<file path="src/rtl/control_pkg.sv">
// Shared definitions for the control sequencer: instruction field positions,
// bus-source and destination codes, and the sequencer state enumeration.
package control_pkg;

  // Instruction layout: {bit7, dest[2:0], bit3, source[2:0]}
  localparam int IR_BIT7     = 7;
  localparam int IR_DEST_MSB = 6;
  localparam int IR_DEST_LSB = 4;
  localparam int IR_BIT3     = 3;
  localparam int IR_SRC_MSB  = 2;
  localparam int IR_SRC_LSB  = 0;

  // Bus source codes
  localparam logic [2:0] SRC_ROM  = 3'd0;
  localparam logic [2:0] SRC_ZERO = 3'd1;
  localparam logic [2:0] SRC_A    = 3'd2;
  localparam logic [2:0] SRC_B    = 3'd3;
  localparam logic [2:0] SRC_X    = 3'd4;
  localparam logic [2:0] SRC_RAM  = 3'd5;
  localparam logic [2:0] SRC_E    = 3'd6;
  localparam logic [2:0] SRC_S    = 3'd7;

  // Destination codes
  localparam logic [2:0] DST_IR  = 3'd0;
  localparam logic [2:0] DST_PC  = 3'd1;
  localparam logic [2:0] DST_A   = 3'd2;
  localparam logic [2:0] DST_B   = 3'd3;
  localparam logic [2:0] DST_X   = 3'd4;
  localparam logic [2:0] DST_MEM = 3'd5;
  localparam logic [2:0] DST_Q   = 3'd6;
  localparam logic [2:0] DST_QHI = 3'd7;

  typedef enum logic [2:0] {
    FETCH,
    EXEC,
    WAIT,
    HALT,
    FAULT
  } seqStateT;

  function automatic logic [2:0] irSource(input logic [7:0] instr);
    return instr[IR_SRC_MSB:IR_SRC_LSB];
  endfunction

  function automatic logic [2:0] irDest(input logic [7:0] instr);
    return instr[IR_DEST_MSB:IR_DEST_LSB];
  endfunction

endpackage

</file>
<file path="src/rtl/control_decode.sv">
// Purely combinational instruction decoder: turns the current instruction and
// the saved ALU flags into bus-enable (active-low, indexed by source) and
// load-strobe (active-high, indexed by destination) vectors.
module control_decode
  import control_pkg::*;
(
  input  logic       zeroReg,
  input  logic       carryReg,
  input  logic [7:0] instr,
  output logic [7:0] busEnBar,
  output logic [7:0] strobe,
  output logic       doJump,
  output logic       doSubtract,
  output logic       memAccess
);

  logic [2:0] src;
  logic [2:0] dst;
  logic       bit7;
  logic       bit3;

  // Decode source, destination, jump condition and memory-access flag
  always_comb begin
    src        = irSource(instr);
    dst        = irDest(instr);
    bit7       = instr[IR_BIT7];
    bit3       = instr[IR_BIT3];
    busEnBar   = 8'hFF;
    strobe     = 8'h00;
    doJump     = (dst == DST_PC) &
                 ((bit3 & zeroReg) | (bit7 & carryReg) | (~bit3 & ~bit7));
    doSubtract = bit3;
    memAccess  = (src == SRC_RAM) || (dst == DST_MEM);

    case (src)
      SRC_ROM:  busEnBar[SRC_ROM] = 1'b0;
      SRC_ZERO: busEnBar          = 8'hFF;
      SRC_A:    busEnBar[SRC_A]   = 1'b0;
      SRC_B:    busEnBar[SRC_B]   = 1'b0;
      SRC_X:    busEnBar[SRC_X]   = 1'b0;
      SRC_RAM:  busEnBar[SRC_RAM] = 1'b0;
      SRC_E:    busEnBar[SRC_E]   = 1'b0;
      SRC_S:    busEnBar[SRC_S]   = 1'b0;
      default:  busEnBar          = 8'hFF;
    endcase

    case (dst)
      DST_IR:  strobe[DST_IR]  = 1'b1;
      DST_PC:  strobe[DST_PC]  = doJump;
      DST_A:   strobe[DST_A]   = 1'b1;
      DST_B:   strobe[DST_B]   = 1'b1;
      DST_X:   strobe[DST_X]   = 1'b1;
      DST_MEM: strobe[DST_MEM] = 1'b1;
      DST_Q:   strobe[DST_Q]   = 1'b1;
      DST_QHI: strobe[DST_QHI] = 1'b1;
      default: strobe          = 8'h00;
    endcase
  end

endmodule

</file>
<file path="src/rtl/control_seq.sv">
// Microcoded-style control sequencer: FETCH loads the instruction register,
// EXEC drives one bus source and one load strobe, memory instructions stall
// in WAIT until memReady (or fault after TIMEOUT cycles).
// Optional feature macro: CONTROL_SEQ_HALT_EN makes opcode 8'hFF halt the
// sequencer until reset; without it 8'hFF is an ordinary S -> Qhi move.
module control_seq
  import control_pkg::*;
#(
  parameter int WIDTH   = 8,
  parameter int TIMEOUT = 15
) (
  input  logic             clk,
  input  logic             resetBar,
  input  logic [WIDTH-1:0] dataIn,
  input  logic             aluZero,
  input  logic             aluCarry,
  input  logic             memReady,
  output logic             memReq,
  output logic             assertBarRom,
  output logic             assertBarA,
  output logic             assertBarB,
  output logic             assertBarX,
  output logic             assertBarRam,
  output logic             assertBarE,
  output logic             assertBarS,
  output logic             loadPC,
  output logic             loadA,
  output logic             loadB,
  output logic             loadX,
  output logic             storeMem,
  output logic             loadQ,
  output logic             loadQhi,
  output logic             incPC,
  output logic             doSubtract,
  output logic             doJump,
  output logic [7:0]       ir,
  output logic             halted,
  output logic             fault
);

  localparam logic [7:0] TIMEOUT_LAST = 8'(TIMEOUT - 1);

  seqStateT   state;
  logic       zeroReg;
  logic       carryReg;
  logic [7:0] waitCount;
  logic [7:0] decBus;
  logic [7:0] decStrobe;
  logic       decJump;
  logic       decSub;
  logic       decMem;
  logic       haltInstr;
  logic [7:0] busEnBar;
  logic [7:0] strobeVec;
  logic       unusedBits;

  control_decode decoder (
    .zeroReg   (zeroReg),
    .carryReg  (carryReg),
    .instr     (ir),
    .busEnBar  (decBus),
    .strobe    (decStrobe),
    .doJump    (decJump),
    .doSubtract(decSub),
    .memAccess (decMem)
  );

`ifdef CONTROL_SEQ_HALT_EN
  localparam logic [7:0] HALT_OPCODE = 8'hFF;
  assign haltInstr = (ir == HALT_OPCODE);
  assign halted    = (state == HALT);
`else
  assign haltInstr = 1'b0;
  assign halted    = 1'b0;
`endif

  assign fault = (state == FAULT);

  // Upper bus bits and the "zero" source select have no consumer here
  assign unusedBits = ^{dataIn, busEnBar[SRC_ZERO]};

  // Gate the decoded controls by state; memory strobes wait for memReady
  always_comb begin
    busEnBar   = 8'hFF;
    strobeVec  = 8'h00;
    incPC      = 1'b0;
    memReq     = 1'b0;
    doSubtract = 1'b0;
    doJump     = 1'b0;
    case (state)
      FETCH: begin
        busEnBar[SRC_ROM] = 1'b0;
        incPC             = resetBar;
      end
      EXEC, WAIT: begin
        if (!haltInstr) begin
          busEnBar   = decBus;
          doSubtract = decSub;
          doJump     = decJump;
          memReq     = decMem;
          if (!decMem || memReady) strobeVec = decStrobe;
        end
      end
      default: begin
        busEnBar  = 8'hFF;
        strobeVec = 8'h00;
      end
    endcase
  end

  assign assertBarRom = busEnBar[SRC_ROM];
  assign assertBarA   = busEnBar[SRC_A];
  assign assertBarB   = busEnBar[SRC_B];
  assign assertBarX   = busEnBar[SRC_X];
  assign assertBarRam = busEnBar[SRC_RAM];
  assign assertBarE   = busEnBar[SRC_E];
  assign assertBarS   = busEnBar[SRC_S];

  assign loadPC   = strobeVec[DST_PC];
  assign loadA    = strobeVec[DST_A];
  assign loadB    = strobeVec[DST_B];
  assign loadX    = strobeVec[DST_X];
  assign storeMem = strobeVec[DST_MEM];
  assign loadQ    = strobeVec[DST_Q];
  assign loadQhi  = strobeVec[DST_QHI];

  // Sequencer state, instruction register, ALU flags and WAIT counter
  always_ff @(posedge clk or negedge resetBar) begin
    if (!resetBar) begin
      state     <= FETCH;
      ir        <= 8'h00;
      zeroReg   <= 1'b0;
      carryReg  <= 1'b0;
      waitCount <= 8'h00;
    end else begin
      if (strobeVec[DST_A]) begin
        zeroReg  <= aluZero;
        carryReg <= aluCarry;
      end
      if (strobeVec[DST_IR]) ir <= dataIn[7:0];
      case (state)
        FETCH: begin
          ir    <= dataIn[7:0];
          state <= EXEC;
        end
        EXEC: begin
          waitCount <= 8'h00;
          if (haltInstr)               state <= HALT;
          else if (decMem && !memReady) state <= WAIT;
          else                         state <= FETCH;
        end
        WAIT: begin
          if (memReady)                       state <= FETCH;
          else if (waitCount == TIMEOUT_LAST) state <= FAULT;
          else                                waitCount <= waitCount + 8'd1;
        end
        HALT:    state <= HALT;
        FAULT:   state <= FAULT;
        default: state <= FAULT;
      endcase
    end
  end

endmodule

</file>
<file path="config.mk">
export PLATFORM = ihp-sg13g2
export DESIGN_NAME = control_seq
export DESIGN_NICKNAME = d
export VERILOG_FILES = /design/src/rtl/control_pkg.sv /design/src/rtl/control_decode.sv /design/src/rtl/control_seq.sv
export SDC_FILE = /design/constraint.sdc
export NUM_CORES = 1
export LEC_CHECK = 0
export BUFFER_PORTS_ARGS = -buffer_cell sg13g2_buf_4
export CAP_MARGIN = 10
export CORE_AREA = 18 18 87 90
export CTS_CLUSTER_DIAMETER = 200
export DETAILED_ROUTE_END_ITERATION = 10
export DIE_AREA = 0 0 105 108
export GPL_ROUTABILITY_DRIVEN = 0
export PLACE_DENSITY = 0.76
export SYNTH_ARGS = -nofsm -noshare
export SYNTH_HDL_FRONTEND = slang
export SYNTH_SLANG_ARGS = --single-unit
</file>
<file path="constraint.sdc">
create_clock -name clk -period 2.8 [get_ports clk]
set_input_delay 0.56 -clock clk [delete_from_list [all_inputs] [get_ports clk]]
set_output_delay 0.56 -clock clk [all_outputs]
set_load 0.02 [all_outputs]
</file>
# Word level (Yosys, flattened, before mapping)
# Index checks and enable logic that the tools add are counted.
# W data, S select, Z words.
[totals] memories=0 word_cells=79 input_bits=13 ramBits=0 reg_bits=21 latch_bits=0 out_inout_bits=28 romBits=0
[classes] n_bitwise=8 order_cmp=0 n_div=0 n_eq_ne=21 addsub=1 muxes=32 mul=0 reduce_logical=12 shifts=0
[ops] operator="$mux W8" count=6
[ops] operator="$eq A3 B3 Y1 const B" count=9
[ops] operator="$mux W1" count=19
[ops] operator="$eq A3 B2 Y1 const B" count=6
[ops] operator="$pmux W8 S2" count=1
[ops] operator="$pmux W3 S4" count=1
[ops] operator="$logic_not A3 Y1" count=3
[ops] operator="$add A8 B1 Y8 const B" count=1
[ops] operator="$eq A8 B4 Y1 const B" count=1
[ops] operator="$mux W7" count=1
[ops] operator="$eq A3 B1 Y1 const B" count=2
[ops] operator="$mux W3" count=2
[ops] operator="$and A1 B1 Y1" count=4
[ops] operator="$ne A2 B2 Y1 const B" count=2
[ops] operator="$reduce_bool A2 Y1" count=2
[ops] operator="$ne A3 B3 Y1 const B" count=1
[ops] operator="$reduce_and A3 Y1" count=1
[ops] operator="$logic_not A1 Y1" count=2
[ops] operator="$logic_or A1 B1 Y1" count=2
[ops] operator="$mux W2" count=1
[ops] operator="$not A1 Y1" count=2
[ops] operator="$or A1 B1 Y1" count=2
[ops] operator="$pmux W1 S2" count=1
[ops] operator="$reduce_or A2 Y1" count=1
[ops] operator="$logic_and A1 B1 Y1" count=1

# Logic depth before layout (Yosys ltp)
# Gate-level depths: netlist of run 1.
[logic_depth] word_depth=9 ltp_mapped=6 depth_no_buf=4

# Hierarchy
# Synthesis of run 1 repeated with hierarchy kept, for this count alone.
[hier_totals] cells_unflattened=138 area_unflattened_um2=2248.0
[by_module_without_submodules] module="control_seq" cells_each=110 instances=1 seq_area_each_um2=1028.8 area_per_inst_um2=1990.4
[by_module_without_submodules] module="control_decode" cells_each=28 instances=1 seq_area_each_um2=0.0 area_per_inst_um2=257.6

# Least setup slack after synthesis of run 1
# No wires, ideal clock.
[synth_path] path_kind="input -> output" from="input memReady" to="output loadQ" required_time_ns=2.240 setup_slack_ns=1.099 t_arrival_ns=1.141 cell_stages=5 cell_sequence="buf_1 -> inv_1 -> nand2b_1 -> nand4_1 -> nor2_1"
[synth_via] elab_chain_len=3
[synth_lines] element="from (decl)" line_no="control_seq.sv:17" rtl="input logic memReady,"
[synth_lines] element="$logic_or A1 B1 Y1" line_no="control_seq.sv:101" rtl="if (!decMem || memReady) strobeVec = decStrobe;"
[synth_lines] element="$mux W8" line_no="control_seq.sv:101"
[synth_lines] element="$mux W8" line_no="control_seq.sv:90" rtl="case (state)"
[synth_lines] element="to (decl)" line_no="control_seq.sv:31" rtl="output logic loadQ,"
# No other way between the ends.

# Final worst setup path of run 1
[layout_path] from="register state[0]" to="output loadPC"
[layout_via] elab_chain_len=3 elab_cells_between_ends=4 classes_between="eq/ne: 2; mux: 1; reduce/logical: 1"
[layout_lines] element="from (decl)" line_no="control_seq.sv:43" rtl="seqStateT state;"
[layout_lines] element="from (signal assigned)" line_no="control_seq.sv:130" rtl="state <= FETCH;"
[layout_lines] element="from (signal assigned)" line_no="control_seq.sv:144" rtl="state <= EXEC;"
[layout_lines] element="from (signal assigned)" line_no="control_seq.sv:148" rtl="if (haltInstr) state <= HALT;"
[layout_lines] element="$eq A3 B2 Y1 / $eq A3 B1 Y1 (equally long branches)" line_no="control_seq.sv:90"
[layout_lines] element="$reduce_or A2 Y1 *" line_no="control_seq.sv:90"
[layout_lines] element="$mux W8 *" line_no="control_seq.sv:90"
[layout_lines] element="to (decl)" line_no="control_seq.sv:26" rtl="output logic loadPC,"
# Mark *: on every way between the ends. The rest lies on a longest branch, timed or not.

==> out/results.txt, run 1 <==
Post-synth top area cell: dfrbpq_1
Worst Setup End Kind: output port
Worst hold path type: reg -> reg
Mux cell area share after synthesis: 7.27%
Total track usage: 6.16%
Setup Crit Path Kind: reg -> out
FF-to-FF End: ir[1]
RSZ-0062 raised after global routing: no
Max cap viols: 0
Setup Skew: 10.8 ps
Die width: 105 um
Largest net degree at the start of global routing: 9
Syn_nets: 151
XOR/XNOR share of the synthesized area: 2.58%
Commonest non-fill, non-tap cells in the layout: buf_4, dfrbpq_1, nor2_1
Clock period minus worst slack: 1950 ps
Fin. max-slew vios: 0
Mean Syn Cell Area: 16.3 um2
Dominant cells by area after synthesis: dfrbpq_1, mux2_1, nor2_1
Most common cell after layout, fill and taps aside: buf_4
Worst Reg-to-Reg Cells: 4
Worst setup SP type: flop
Leak: 133 nW
CTS tree: done
Yosys warnings: 1
DP HPWL: 3.69 mm
Clk root buf: buf_2
Fin Setup TNS: 0 ps
WHS: 322 ps
Initial Util: 48.1%
DRC: 0
CTS Hold Bufs: 0
Pins over their fanout limit: 0
Synthesized flop and latch total: 21
FF-to-FF Start: state[0]
Worst endpoint required time: 2240 ps
H-tree level count: 2
Die Span Y: 108 um
Critical Path Start: state[0]
R2R Setup Slk: 1450 ps
Simple-gate share of the synthesized area: 28.7%
Clock Latency Late Sink: 210 ps
Initial DRC count: 69
VDD IR max: 2.76 mV
Peak Freq: 512 MHz
Compound-cell area share of the yosys netlist: 9.12%
Post-CTS Resized: 0
Post-CTS Setup Inserts: 0
CP max stage cell: dfrbpq_1
DR WL/cell: 24.9 um
Ant diodes: 0
Syn Inst Count: 138
Port bufs: 39
Drt total wl: 4.58 mm
CP Buf/Inv Count: 1
Core area: 4670 um2
Share of cells above drive strength 1: 25.5%
Sink Count: 21
Status: finished clean
Worst slack at placement: 1110 ps
Via density: 6.17
Worst Hold Depth: 1
PwrDens: 289 nW/um2
CTS Buf Count: 5
Mapped cell area: 2250 um2
CTS max path bufs: 2
Tap cells: 0
Post-synth top area share: 45.8%
Relative slew slack: 83.8%
Layout area overhead: 26.1%
Site Rows: 18
Drt first pass iters: 6
Post-DRT Antenna Nets: 0
Actual slew at the worst max-slew pin: 406 ps
Final net count: 196
Setup violations, final: 0
Final hold violation count: 0
Crit-path max cell delay: 280 ps
Final period util: 69.8%
Largest family of logic cells by synthesized area: simple AND/OR/NAND/NOR gates
Crit-path leading delay family: simple AND/OR/NAND/NOR gates
Crit-path max FO: 8
Grt total ovfl: 0
First-pass GRT wire length: 7.72 mm
Hold Path Sink: state[0]
DR vias: 1136
Initial antenna violation count: 0
Register area share after synthesis: 45.8%
Vias in the first global route: 1182
Clk pin slew, worst setup/hold paths: 70 ps
Worst Path Arrival: 1390 ps
Top_reg_cell synth: dfrbpq_1
Setup ws final: 846 ps
IO Count: 41
Synth unique cells: 28
Hold Crit Start: state[2]
Total die area: 11300 um2
Crit-path cells: xnor2_1 -> nor2_1 -> and4_1 -> nor2b_1 -> buf_4
kinds of logic (layout without fill, tap and decap cells):
| logic type | after synthesis | after routing |
|---|---|---|
| AOI/OAI and AO/OA | 21 | 21 |
| and+or+nand+nor | 65 | 65 |
| xor gates and xnor gates | 4 | 4 |
| buffers and inverters | 17 | 63 |
| DFF | 21 | 21 |
| other | 1 | 1 |
| muxes | 9 | 9 |
worst register-to-register path: stages, from the launching register on:
cell and delay (ps):
dfrbpq_1 280, xnor2_1 140, or3_1 210, o21ai_1 360, mux2_1 240
sequential cells by signal, indices dropped and copies added, names as in the netlist:
| signal | flops |
|---|---|
| ir | 8 |
| carryReg | 1 |
| state | 3 |
| zeroReg | 1 |
| waitCount | 8 |
metal layers:
layer	GRT usage, %	wire, um
Metal5	0	0
Metal4	0.370	121
Metal3	9.53	2030
Metal2	15.4	2430
per-stage QoR:
step	instance area [um2]	util [%]	power [mW]	std cells
after floorplan	2250	-	0.630	138
after global placement	2770	59.3	0.714	176
after detailed placement	2770	59.3	0.719	176
after CTS	2830	60.6	0.824	184
after global routing	2830	60.6	0.859	184
final	2830	60.6	0.820	184
cell type report:
class	instances	area [um2]
multi-input combinational	99	1070
inverter	10	54.4
tie	1	7.26
clock buffer	5	45.4
fill	245	1840
timing repair buffer	45	610
clock inverter	3	16.3
sequential	21	1030
report_power, final:
part	switching, mW	internal, mW
Clock	0.0697	0.0390
Combinational	0.0974	0.0983
Sequential	0.0439	0.471
synth_stat cells, types with 3 or more instances:
cell      instances
mux2_1            9
a21o_1            3
inv_1            10
nand2b_1          4
xnor2_1           4
nor4_1            4
buf_1             4
or2_1             3
a21oi_1           6
nand2_1           4
nor2_1           15
nand3b_1          3
nor3_1            6
or3_1             3
nand4_1           3
and2_1            4
nand3_1           7
o21ai_1          10
dfrbpq_1         21
worst max path at each step:
stage	endpoint	slack (ps)	cells past startpoint
3_3_place_gp	loadA	1120	4
3_5_place_dp	loadA	1110	4
6_report	loadPC	850	5
2_1_floorplan	loadQ	1100	5
4_1_cts	loadPC	860	5
5_1_grt	loadPC	700	5
Power figures use the tool's default switching activity.
==> inputs of run 2 (changes only) <==
Clock period 2.8 ns to 2 ns, I/O delays scaled along.
==> out/results.txt, run 2 (synthesis gave the netlist of run 1 again) <==
Area of the multi-input gates: 1070 um2 (unchanged)
Via density: 6.03 (-2.3%)
Layout area overhead: 26.1% (unchanged)
Clock period minus worst slack: 1790 ps
Total track usage: 6.00% (-0.16 points)
Largest net degree at the start of global routing: 9 (unchanged)
PwrDens: 406 nW/um2 (+40%)
Final instance area: 2830 um2 (unchanged)
DP Area: 2770 um2 (unchanged)
Most common cell after layout, fill and taps aside: buf_4
DP HPWL: 3.74 mm (+1.3%)
Grt total ovfl: 0 (unchanged)
CTS Hold Bufs: 0 (unchanged)
Peak Freq: 557 MHz
Actual slew at the worst max-slew pin: 429 ps (+23.2 ps)
CTS max path bufs: 2 (unchanged)
Leak: 132 nW (-1.2%)
Relative slew slack: 82.9% (-0.93 points)
Post-DRT Antenna Nets: 0 (unchanged)
Regs by FF count: ir x8, waitCount x8, state x3
Core area: 4670 um2 (unchanged)
Ant diodes: 0 (unchanged)
Total die area: 11300 um2 (unchanged)
Final net count: 196 (unchanged)
Initial Util: 48.1% (unchanged)
Setup violations, final: 0 (unchanged)
Drt total wl: 4.71 mm (+2.9%)
DRC: 0 (unchanged)
Worst hold path type: reg -> reg
IO Count: 41 (unchanged)
Pins over their fanout limit: 0 (unchanged)
Setup Crit Path Kind: reg -> out
Final Non-Filler Cells: 184 (unchanged)
Port bufs: 39 (unchanged)
Final hold violation count: 0 (unchanged)
Routed length on Metal2: 2.66 mm (+9.4%)
Drt first pass iters: 4 (-2)
Metal4 wire len: 63 um (-48%)
Die width: 105 um (unchanged)
RSZ-0062 raised after global routing: no
Worst slack at placement: 445 ps (-665 ps)
Sink Count: 21 (unchanged)
Vias in the first global route: 1132 (-4.2%)
H-tree level count: 2 (unchanged)
Filler Cell Count: 252 (+2.9%)
DR vias: 1110 (-2.3%)
CTS tree: done
DR WL/cell: 25.6 um (+2.9%)
Initial antenna violation count: 0 (unchanged)
Final period util: 89.7%
Setup Skew: 18.2 ps (+7.35 ps)
Dpl cells: 176 (unchanged)
Metal3 WL: 1.99 mm (-1.9%)
Post-CTS Setup Inserts: 0 (unchanged)
Commonest non-fill, non-tap cells in the layout: buf_4, dfrbpq_1, nor2_1
Worst Path Arrival: 1390 ps (about the same)
VDD IR max: 2.88 mV (+4.5%)
Clock Latency Late Sink: 210 ps (about the same)
Crit-path max FO: 8 (unchanged)
Tap cells: 0 (unchanged)
Site Rows: 18 (unchanged)
Max cap viols: 0 (unchanged)
Fin. max-slew vios: 0 (unchanged)
Worst setup SP type: flop
Sequential standard cell area: 1030 um2 (unchanged)
First-pass GRT wire length: 7.44 mm (-3.6%)
Setup ws final: 205 ps (-640 ps)
Worst endpoint required time: 1600 ps (-640 ps)
Worst Setup End Kind: output port
Initial DRC count: 67 (-2.9%)
Share of cells above drive strength 1: 25.5% (unchanged)
Fin Setup TNS: 0 ps (unchanged)
Post-CTS Resized: 0 (unchanged)
Die Span Y: 108 um (unchanged)
CTS Buf Count: 5 (unchanged)
Clk pin slew, worst setup/hold paths: 60 ps (about the same)
Clk root buf: buf_2
Status: finished clean
-- run 2: routing by layer --
layer,part of all wire (%),GRT usage (%),vias to the layer above
Metal4,1.3,0,0
Metal2,56,15.2,503
Metal1,-,-,586
Metal3,42,9.40,21
Metal5,0,0,-
-- run 2: per-stage QoR --
stage                     hold WS [ps]  total power [mW]  util [%]
final                              325              1.15      60.6
after global placement             303             0.998      59.3
after global routing               330              1.20      60.6
after detailed placement           311              1.01      59.3
after floorplan                    289             0.882         -
after CTS                          328              1.16      60.6
-- run 2: final timing paths --
| check | startpoint | end | slack, ps | cells after the start |
|---|---|---|---|---|
| max | state[0] | loadPC | 210 | 5 |
| min | carryReg | carryReg | 330 | 1 |
| max reg2reg | state[0] | ir[1] | 620 | 4 |
| min reg2reg | carryReg | carryReg | 330 | 1 |
| max in group asynchronous | resetBar | ir[3] | 1150 | 3 |
| min in group asynchronous | resetBar | ir[4] | 370 | 1 |
-- run 2: power breakdown --
| group | internal [mW] | switching, mW | total, mW |
|---|---|---|---|
| logic | 0.138 | 0.138 | 0.276 |
| registers | 0.660 | 0.0633 | 0.723 |
| clock network | 0.0545 | 0.0952 | 0.150 |
| total | 0.852 | 0.296 | 1.15 |
-- run 2: area by class of cell --
| type | instances | area share (%) |
|---|---|---|
| multi-input cells | 99 | 37.8 |
| flip-flops and latches | 21 | 36.3 |
| repair buffers | 45 | 21.5 |
| inverters | 10 | 1.92 |
| clock buffers | 5 | 1.60 |
| clock inverters | 3 | 0.577 |
| tie cells | 1 | 0.256 |
-- run 2: critical path, stage by stage (launching register included) --
cell and delay (ps):
dfrbpq_1 290, xnor2_1 150, nor2_1 280, and4_1 240, nor2b_1 110, buf_4 120
==> inputs of run 3 (changes only) <==
Clock period 2 ns to 2.1 ns, I/O delays scaled along.
==> out/results.txt, run 3 (synthesis gave the netlist of run 1 again) <==
Status: finished clean
Total track usage: 6.04% (+0.036 points)
CTS tree: done
VDD IR max: 4.63 mV (+61%)
Worst slack at placement: 510 ps (+64.8 ps)
Drt first pass iters: 4 (unchanged)
Drt total wl: 4.69 mm (-0.45%)
Setup Crit Path Kind: reg -> out
WHS: 329 ps (+3.58 ps)
Crit-path max FO: 8 (unchanged)
Final hold violation count: 0 (unchanged)
First-pass GRT wire length: 7.50 mm (+0.78%)
RSZ-0062 raised after global routing: no
Worst endpoint required time: 1680 ps (+80 ps)
Largest net degree at the start of global routing: 9 (unchanged)
Sink Count: 21 (unchanged)
Pins over their fanout limit: 0 (unchanged)
Worst setup SP type: flop
Initial Util: 48.1% (unchanged)
Core area: 4670 um2 (unchanged)
Clk root buf: buf_2
Worst Setup End Kind: output port
Die width: 105 um (unchanged)
Total die area: 11300 um2 (unchanged)
Grt total ovfl: 0 (unchanged)
H-tree level count: 2 (unchanged)
Post-CTS Resized: 0 (unchanged)
Post-DRT Antenna Nets: 0 (unchanged)
Most common cell after layout, fill and taps aside: buf_4
Peak Freq: 559 MHz
Vias in the first global route: 1150 (+1.6%)
Fin Setup TNS: 0 ps (unchanged)
Initial DRC count: 62 (-7.5%)
Setup ws final: 311 ps (+106 ps)
DRC: 0 (unchanged)
Clk pin slew, worst setup/hold paths: 80 ps (+20 ps)
Final Non-Filler Cells: 184 (unchanged)
IO Count: 41 (unchanged)
Crit-path cells: xnor2_1 -> nor2_1 -> and4_1 -> nor2b_1 -> buf_4
CTS max path bufs: 2 (unchanged)
Clock Latency Late Sink: 210 ps (about the same)
Die Span Y: 108 um (unchanged)
Final net count: 196 (unchanged)
Regs by FF count: ir x8, waitCount x8, state x3
DR WL/cell: 25.5 um (-0.45%)
Metal3 WL: 2.02 mm (+1.5%)
CP max stage cell: dfrbpq_1
Tap cells: 0 (unchanged)
Ant diodes: 0 (unchanged)
Max cap viols: 0 (unchanged)
Relative slew slack: 82.9% (about the same)
DP Area: 2770 um2 (unchanged)
Initial antenna violation count: 0 (unchanged)
Layout area overhead: 26.1% (unchanged)
Site Rows: 18 (unchanged)
Leak: 132 nW (+0.30%)
Commonest non-fill, non-tap cells in the layout: buf_4, dfrbpq_1, nor2_1
Setup violations, final: 0 (unchanged)
Crit-path leading delay family: simple AND/OR/NAND/NOR gates
Dpl cells: 176 (unchanged)
Fin. max-slew vios: 0 (unchanged)
DR vias: 1129 (+1.7%)
DP HPWL: 3.72 mm (-0.64%)
PwrDens: 385 nW/um2 (-5.1%)
CTS Hold Bufs: 0 (unchanged)
CP Buf/Inv Count: 1 (unchanged)
Power, Total: 1.09 mW (-5.1%)
Setup Skew: 16.3 ps (-1.84 ps)
CTS Buf Count: 5 (unchanged)
Port bufs: 39 (unchanged)
Post-CTS Setup Inserts: 0 (unchanged)
Clock period minus worst slack: 1790 ps
Actual slew at the worst max-slew pin: 430 ps (+0.208 ps)
Routed length on Metal2: 2.56 mm (-3.7%)
Via density: 6.14 (+1.7%)
Final core occ: 60.6% (unchanged)
Final instance area: 2830 um2 (unchanged)
Share of cells above drive strength 1: 25.5% (unchanged)
Final period util: 85.2%
Worst hold path type: reg -> reg
Metal4 wire len: 111 um (+76%)
Crit-path max cell delay: 280 ps (about the same)
Worst Path Arrival: 1370 ps (-20 ps)
## run 3: cell counts in the layout (fill, tap and decap cells not counted)
No cell type changed its count.
## run 3: power breakdown
| part | internal, mW | total (mW) | switching (mW) |
|---|---|---|---|
| Sequential | 0.628 | 0.687 | 0.0587 |
| Combinational | 0.131 | 0.261 | 0.130 |
| Clock | 0.0520 | 0.142 | 0.0901 |
## run 3: final cells by class
type	instances	area, um2
clock inverters	3	16.3
clock buffers	5	45.4
tie cells	1	7.26
repair buffers	45	610
fillers	249	1840
multi-input cells	99	1070
inverters	10	54.4
flip-flops and latches	21	1030
## run 3: path summary, 6_finish.rpt
path	startpoint	endpoint	slack, ps	cells after the start
max	state[0]	loadPC	310	5
min	carryReg	carryReg	330	1
max reg2reg	state[0]	ir[7]	700	4
min reg2reg	carryReg	carryReg	330	1
max in group asynchronous	resetBar	waitCount[5]	930	4
min in group asynchronous	resetBar	ir[4]	660	2
## run 3: worst register-to-register path: cells and delay by family, from the launching register on
kind	cells	stage delay, ps
xor gates and xnor gates	1	150
and+or+nand+nor	1	210
DFF	1	280
muxes	1	240
AOI/OAI and AO/OA	1	380
## run 3: metal layers
layer   vias to the layer above  global-route usage, %  part of all wire (%)
Metal1                      585                      -                     -
Metal3                       25                   9.59                    43
Metal4                        0                  0.123                   2.4
Metal5                        -                      0                     0
Metal2                      519                   15.0                    55
